--- src/rtl/procedural_pkg.sv ---
// Shared types and constants for the procedural result frame accumulator.
// Imported by the term unit, the interface and the accumulator top.
package procedural_pkg;

  localparam int FRAME_LEN_DEFAULT = 8;
  localparam int ACC_W_DEFAULT     = 20;
  localparam int RES_W             = 16;
  localparam int TERM_W            = RES_W + 1;
  localparam int CNT_W             = 5;

  typedef enum logic [1:0] {
    ST_IDLE  = 2'd0,
    ST_ACCUM = 2'd1,
    ST_HOLD  = 2'd2
  } state_e;

endpackage

--- src/rtl/procedural_frame_acc_if.sv ---
// Beat input and frame result handshake bundle for procedural_frame_acc.
// The master drives the beats and the result acceptance; the slave is the accumulator.
interface procedural_frame_acc_if
  import procedural_pkg::*;
#(
  parameter int ACC_W = ACC_W_DEFAULT
);

  logic             in_valid;
  logic             in_ready;
  logic [RES_W-1:0] res1;
  logic [RES_W-1:0] res2;
  logic             res_sel;
  logic             clear;
  logic             out_valid;
  logic             out_ready;
  logic [ACC_W-1:0] frame_sum;
  logic [CNT_W-1:0] sel_cnt;

  modport master (
    output in_valid,
    output res1,
    output res2,
    output res_sel,
    output clear,
    output out_ready,
    input  in_ready,
    input  out_valid,
    input  frame_sum,
    input  sel_cnt
  );

  modport slave (
    input  in_valid,
    input  res1,
    input  res2,
    input  res_sel,
    input  clear,
    input  out_ready,
    output in_ready,
    output out_valid,
    output frame_sum,
    output sel_cnt
  );

endinterface

--- src/rtl/procedural_term.sv ---
// Combinational per-beat term: XOR of the two results when sel is set,
// otherwise their full-width 17-bit sum.
module procedural_term
  import procedural_pkg::*;
(
  input  logic [RES_W-1:0]  res1,
  input  logic [RES_W-1:0]  res2,
  input  logic              res_sel,
  output logic [TERM_W-1:0] term
);

  // Select between the XOR and carry-preserving sum forms of the beat.
  always_comb begin
    term = {TERM_W{1'b0}};
    if (res_sel) begin
      term = {1'b0, res1 ^ res2};
    end else begin
      term = {1'b0, res1} + {1'b0, res2};
    end
  end

endmodule

--- src/rtl/procedural_frame_acc.sv ---
// Accumulates FRAME_LEN accepted beat terms into one frame result and holds it
// until downstream takes it; clear aborts the frame from any state.
module procedural_frame_acc
  import procedural_pkg::*;
#(
  parameter int FRAME_LEN = FRAME_LEN_DEFAULT,
  parameter int ACC_W     = ACC_W_DEFAULT
)
(
  input  logic                   clk,
  input  logic                   rst_n,
  procedural_frame_acc_if.slave  bus
);

  localparam logic [CNT_W-1:0] LAST_CNT = CNT_W'(FRAME_LEN - 1);

  logic [TERM_W-1:0] term_s;
  logic [ACC_W-1:0]  term_ext_s;
  logic [CNT_W-1:0]  sel_inc_s;
  logic              accept_s;

  state_e            state_r;
  logic [ACC_W-1:0]  acc_r;
  logic [CNT_W-1:0]  cnt_r;
  logic [CNT_W-1:0]  sel_cnt_r;
  logic              in_ready_r;
  logic              out_valid_r;

  procedural_term u_term (
    .res1    (bus.res1),
    .res2    (bus.res2),
    .res_sel (bus.res_sel),
    .term    (term_s)
  );

  assign term_ext_s = ACC_W'(term_s);
  assign sel_inc_s  = {{(CNT_W-1){1'b0}}, bus.res_sel};
  // in_ready_r is zero exactly in HOLD and under reset, so HOLD beats are ignored.
  assign accept_s   = bus.in_valid & in_ready_r;

  // Frame FSM with accumulator, counters and registered handshake outputs.
  always_ff @(posedge clk or negedge rst_n) begin
    if (!rst_n) begin
      state_r     <= ST_IDLE;
      acc_r       <= {ACC_W{1'b0}};
      cnt_r       <= {CNT_W{1'b0}};
      sel_cnt_r   <= {CNT_W{1'b0}};
      in_ready_r  <= 1'b0;
      out_valid_r <= 1'b0;
    end else if (bus.clear) begin
      state_r     <= ST_IDLE;
      acc_r       <= {ACC_W{1'b0}};
      cnt_r       <= {CNT_W{1'b0}};
      sel_cnt_r   <= {CNT_W{1'b0}};
      in_ready_r  <= 1'b1;
      out_valid_r <= 1'b0;
    end else begin
      case (state_r)
        ST_IDLE: begin
          in_ready_r  <= 1'b1;
          out_valid_r <= 1'b0;
          if (accept_s) begin
            acc_r     <= term_ext_s;
            cnt_r     <= {{(CNT_W-1){1'b0}}, 1'b1};
            sel_cnt_r <= sel_inc_s;
            state_r   <= ST_ACCUM;
          end else begin
            state_r   <= ST_IDLE;
          end
        end
        ST_ACCUM: begin
          if (accept_s) begin
            acc_r     <= acc_r + term_ext_s;
            cnt_r     <= cnt_r + {{(CNT_W-1){1'b0}}, 1'b1};
            sel_cnt_r <= sel_cnt_r + sel_inc_s;
            if (cnt_r == LAST_CNT) begin
              state_r     <= ST_HOLD;
              in_ready_r  <= 1'b0;
              out_valid_r <= 1'b1;
            end else begin
              state_r     <= ST_ACCUM;
              in_ready_r  <= 1'b1;
              out_valid_r <= 1'b0;
            end
          end else begin
            state_r     <= ST_ACCUM;
            in_ready_r  <= 1'b1;
            out_valid_r <= 1'b0;
          end
        end
        ST_HOLD: begin
          if (bus.out_ready) begin
            state_r     <= ST_IDLE;
            acc_r       <= {ACC_W{1'b0}};
            cnt_r       <= {CNT_W{1'b0}};
            sel_cnt_r   <= {CNT_W{1'b0}};
            in_ready_r  <= 1'b1;
            out_valid_r <= 1'b0;
          end else begin
            state_r     <= ST_HOLD;
            in_ready_r  <= 1'b0;
            out_valid_r <= 1'b1;
          end
        end
        default: begin
          state_r     <= ST_IDLE;
          acc_r       <= {ACC_W{1'b0}};
          cnt_r       <= {CNT_W{1'b0}};
          sel_cnt_r   <= {CNT_W{1'b0}};
          in_ready_r  <= 1'b1;
          out_valid_r <= 1'b0;
        end
      endcase
    end
  end

  assign bus.in_ready  = in_ready_r;
  assign bus.out_valid = out_valid_r;
  assign bus.frame_sum = acc_r;
  assign bus.sel_cnt   = sel_cnt_r;

endmodule

--- src/flat_wrapper.sv ---
// flat-port wrapper written by rule: the top's interface ports become plain ports
module procedural_frame_acc_flat import procedural_pkg::*;
#(
  parameter int FRAME_LEN = FRAME_LEN_DEFAULT,
  parameter int ACC_W     = ACC_W_DEFAULT
)
  (clk, rst_n, bus_in_valid, bus_res1, bus_res2, bus_res_sel, bus_clear, bus_out_ready, bus_in_ready, bus_out_valid, bus_frame_sum, bus_sel_cnt);
  procedural_frame_acc_if #(.ACC_W(ACC_W)) bus_i ();
  input  logic clk;
  input  logic rst_n;
  input wire logic [$bits(bus_i.in_valid)-1:0] bus_in_valid;
  input wire logic [$bits(bus_i.res1)-1:0] bus_res1;
  input wire logic [$bits(bus_i.res2)-1:0] bus_res2;
  input wire logic [$bits(bus_i.res_sel)-1:0] bus_res_sel;
  input wire logic [$bits(bus_i.clear)-1:0] bus_clear;
  input wire logic [$bits(bus_i.out_ready)-1:0] bus_out_ready;
  output wire logic [$bits(bus_i.in_ready)-1:0] bus_in_ready;
  output wire logic [$bits(bus_i.out_valid)-1:0] bus_out_valid;
  output wire logic [$bits(bus_i.frame_sum)-1:0] bus_frame_sum;
  output wire logic [$bits(bus_i.sel_cnt)-1:0] bus_sel_cnt;
  assign bus_i.in_valid = bus_in_valid;
  assign bus_i.res1 = bus_res1;
  assign bus_i.res2 = bus_res2;
  assign bus_i.res_sel = bus_res_sel;
  assign bus_i.clear = bus_clear;
  assign bus_i.out_ready = bus_out_ready;
  assign bus_in_ready = bus_i.in_ready;
  assign bus_out_valid = bus_i.out_valid;
  assign bus_frame_sum = bus_i.frame_sum;
  assign bus_sel_cnt = bus_i.sel_cnt;
  procedural_frame_acc #(.FRAME_LEN(FRAME_LEN), .ACC_W(ACC_W)) u_core (.clk(clk), .rst_n(rst_n), .bus(bus_i));
endmodule
--- config.mk ---
export PLATFORM = ihp-sg13g2
export DESIGN_NAME = procedural_frame_acc_flat
export DESIGN_NICKNAME = d
export VERILOG_FILES = /design/src/rtl/procedural_pkg.sv /design/src/rtl/procedural_frame_acc_if.sv /design/src/rtl/procedural_term.sv /design/src/rtl/procedural_frame_acc.sv /design/src/flat_wrapper.sv
export SDC_FILE = /design/constraint.sdc
export NUM_CORES = 1
export LEC_CHECK = 0
export ABC_AREA = 1
export BUFFER_PORTS_ARGS = -buffer_cell sg13g2_buf_2
export CAP_MARGIN = 20
export CELL_PAD_IN_SITES_DETAIL_PLACEMENT = 0
export CELL_PAD_IN_SITES_GLOBAL_PLACEMENT = 2
export CORE_MARGIN = 20
export CORE_UTILIZATION = 33
export CTS_CLUSTER_SIZE = 5
export DETAILED_ROUTE_END_ITERATION = 8
export PLACE_DENSITY_LB_ADDON = 0.1
export SLEW_MARGIN = 5
export SYNTH_ARGS = -nofsm -noshare
export SYNTH_HDL_FRONTEND = slang
export SYNTH_SLANG_ARGS = --single-unit
export TNS_END_PERCENT = 100
--- constraint.sdc ---
create_clock -name clk -period 4.1 [get_ports clk]
set_clock_uncertainty 0.15 [all_clocks]
set_input_delay 1.23 -clock clk [delete_from_list [all_inputs] [get_ports clk]]
set_output_delay 1.23 -clock clk [all_outputs]
set_load 0.01 [all_outputs]
==> summary.txt <==
Post-Syn Instances - 486
site row count - 33
Setup crit end kind - register
Detail Placement HPWL - 9940 um
total length of routed wires - 12100 um
CORE AREA - 15900 sq um
max-fanout violation count - 0
hold_ws - 0.153 ns
Post-Syn Nets - 524
achievable frequency - 281 MHz
Worst-Margin Slew - 0.325 ns
Starting Density - 33.9%
IO Pins - 65
Slew Limit Fails - 0
vias in the first global route - 3171
YS warnings - 1
largest net degree at the start of global routing - 9
crit path max fanout - 7
# fillers - 1095
Synth cell types - 27
share of layout cells above drive strength 1 - 16.4%
post-cts hold buffer count - 0
Vias - 3147
clock slew at reported path FFs - 0.05 ns
WL/cell - 21.1 um
Root Buffer - buf_4
gr usage total - 5.98%
Avg Inst Size Synth - 11.1 sq um
RePlAce Congestion - 0.510
Final period util - 86.7%
PwrDens - 151 nW/um^2
Critical Path RT - 4.06 ns
die area - 28200 sq um
post_cts resized - 0
Area growth syn-to-layout - 14.5%
critical path arrival - 3.51 ns
First DRT Iteration DRCs - 90
outcome - complete, no violations
first-pass iteration count of the detailed router - 4
antenna violations before repair - 0
P_leak - 621 nW
Final Instance Area - 6190 sq um
DRC - 0
Reg2Reg Setup Slack - 1.67 ns
Synth Register Bits - 33
kind of critical path - in -> reg
Antenna Diode Count - 0
unrepaired setup endpoints after global routing - no
Rel. slew slack - 87.0%
RR Startpoint - u_core.bus.frame_sum[0]$_DFFE_PN0P_
grt ovf - 0
final hold vios - 0
first-pass GRT wire length - 19300 um
Worst-Skew Late Latency - 0.23 ns
maximum VDD drop - 1.41 mV
crit path from - bus_res_sel
via/cell ratio - 5.49
PortBufs - 64
Post-DRT Antenna Nets - 0
Setup Buffers After CTS - 0
max_cap viols - 0
worst reg2reg path depth - 22
Synth Cell Area - 5410 sq um
hold crit path type - reg -> reg
CP Capture Point - u_core.bus.frame_sum[19]$_DFFE_PN0P_
CTS H-tree lvls - 3
Placement Setup Slack - 0.319 ns
final setup vio count - 0
area of placed instances - 6020 sq um
Final min period - 3.55 ns
TNS Setup - 0 ns
final net count - 606
Startpoint Class - input pin
clk sinks - 33
Worst R2R End - u_core.bus.frame_sum[19]$_DFFE_PN0P_
Die W - 168 um
Inserted Clock Buffers - 9
CTS max path bufs - 2
Final WS setup - 0.546 ns
# Taps - 0
Die H - 168 um
CTS tree - done
Seq/Total Area, Yosys - 29.9%
fin util - 38.9%
[per-layer routing]
layer | routed length (um) | global-route usage, % | share of wire (%) | up-vias
Metal1 | - | - | - | 1752
Metal2 | 6610 | 14.8 | 55 | 1372
Metal3 | 5320 | 9.68 | 44 | 21
Metal4 | 144 | 0 | 1.2 | 2
Metal5 | 32 | 0 | 0.26 | -
[metrics by stage]
step | total power, mW | cells
2_1_floorplan | 0.682 | 486
3_3_place_gp | 0.764 | 557
3_5_place_dp | 0.765 | 557
4_1_cts | 0.942 | 573
5_1_grt | 0.996 | 573
6_report | 0.933 | 573
[logic make-up (layout without fill, tap and decap cells)]
logic type                count (synthesis)  count (layout)  share of synthesized area, %
DFF                                      33              33                          29.9
and+or+nand+nor                         288             288                          43.9
buffers and inverters                    71             158                          7.92
xor gates and xnor gates                 18              18                          4.83
AOI/OAI and AO/OA                        76              76                          13.5
[worst min-delay path by stage]
stage / startpoint / end / slack (ns) / depth (start not counted)
3_3_place_gp: u_core.bus.frame_sum[0]$_DFFE_PN0P_ / u_core.bus.frame_sum[0]$_DFFE_PN0P_ / 0.14 / 2
2_1_floorplan: u_core.cnt_r[4]$_DFFE_PN0P_ / u_core.cnt_r[4]$_DFFE_PN0P_ / 0.13 / 2
6_report: u_core.bus.frame_sum[0]$_DFFE_PN0P_ / u_core.bus.frame_sum[0]$_DFFE_PN0P_ / 0.15 / 2
3_5_place_dp: u_core.bus.frame_sum[0]$_DFFE_PN0P_ / u_core.bus.frame_sum[0]$_DFFE_PN0P_ / 0.15 / 2
4_1_cts: u_core.bus.frame_sum[0]$_DFFE_PN0P_ / u_core.bus.frame_sum[0]$_DFFE_PN0P_ / 0.16 / 2
5_1_grt: u_core.cnt_r[4]$_DFFE_PN0P_ / u_core.cnt_r[4]$_DFFE_PN0P_ / 0.17 / 2
[cells in the mapped netlist]
master / number / share of area, %
a21o_1: 4 / 0.94
o21ai_1: 36 / 6.0
inv_1: 62 / 6.2
nand2b_1: 7 / 1.2
xnor2_1: 15 / 4.0
nand2_1: 130 / 17
buf_1: 6 / 0.81
xor2_1: 3 / 0.81
nor2b_1: 9 / 1.5
nand4_1: 4 / 0.81
and2_1: 1 / 0.17
nand3_1: 39 / 6.5
nand2_2: 14 / 2.8
nand2b_2: 1 / 0.27
a22oi_1: 4 / 0.80
inv_8: 1 / 0.34
a21oi_2: 3 / 0.81
nor2_2: 2 / 0.40
dfrbpq_1: 33 / 30
nor2_1: 53 / 7.1
nor3_1: 8 / 1.3
nand3b_1: 11 / 2.6
or2_1: 6 / 1.0
buf_4: 2 / 0.54
nor4_1: 1 / 0.20
and3_1: 2 / 0.47
a21oi_1: 29 / 4.9
[flip-flops by register name, indices dropped and copies added (netlist names)]
register	flops
u_core.bus.out_valid	1
u_core.state_r	1
u_core.cnt_r	5
u_core.bus.sel_cnt	5
u_core.bus.frame_sum	20
u_core.bus.in_ready	1
[worst max-delay path, stage by stage]
cell      delay [ns]
buf_2           0.13
inv_8           0.05
nand3_1         0.11
xnor2_1         0.15
nor2_2          0.08
a21oi_2         0.05
o21ai_1         0.18
a21oi_2         0.12
nand2_2         0.05
nand3_1         0.13
nand2_2         0.06
nand3_1         0.11
nand2_2         0.06
nand3_1         0.12
nand2_2         0.06
nand3_1         0.12
nand2_2         0.06
nand3_1         0.12
nand2_2         0.06
nand3_1         0.10
nand2_2         0.06
nand3_1         0.11
nor2b_1         0.10
nand2b_2        0.06
nand2_2         0.03
[final cells by class]
type,count,area (sq um),share of cell area [%]
multi-input cells,382,3360,54.3
flip-flops and latches,33,1620,26.1
repair buffers,79,689,11.1
inverters,63,356,5.74
clock buffers,9,131,2.11
clock inverters,7,38.1,0.615
[power by group]
part	switching [mW]	internal, mW
registers	0.0146	0.468
logic	0.165	0.110
clock network	0.0891	0.0856
[placed cells by master, fill, tap and decap left out, types with 8 or more instances in the layout]
cell / netlist / final
a21oi_1: 29 / 29
buf_1: 6 / 15
buf_2: 0 / 64
buf_4: 2 / 9
dfrbpq_1: 33 / 33
inv_1: 62 / 69
nand2_1: 130 / 130
nand2_2: 14 / 14
nand3_1: 39 / 39
nand3b_1: 11 / 11
nor2_1: 53 / 53
nor2b_1: 9 / 9
nor3_1: 8 / 8
o21ai_1: 36 / 36
xnor2_1: 15 / 15
Note: power is estimated with default switching activity, not from simulation.
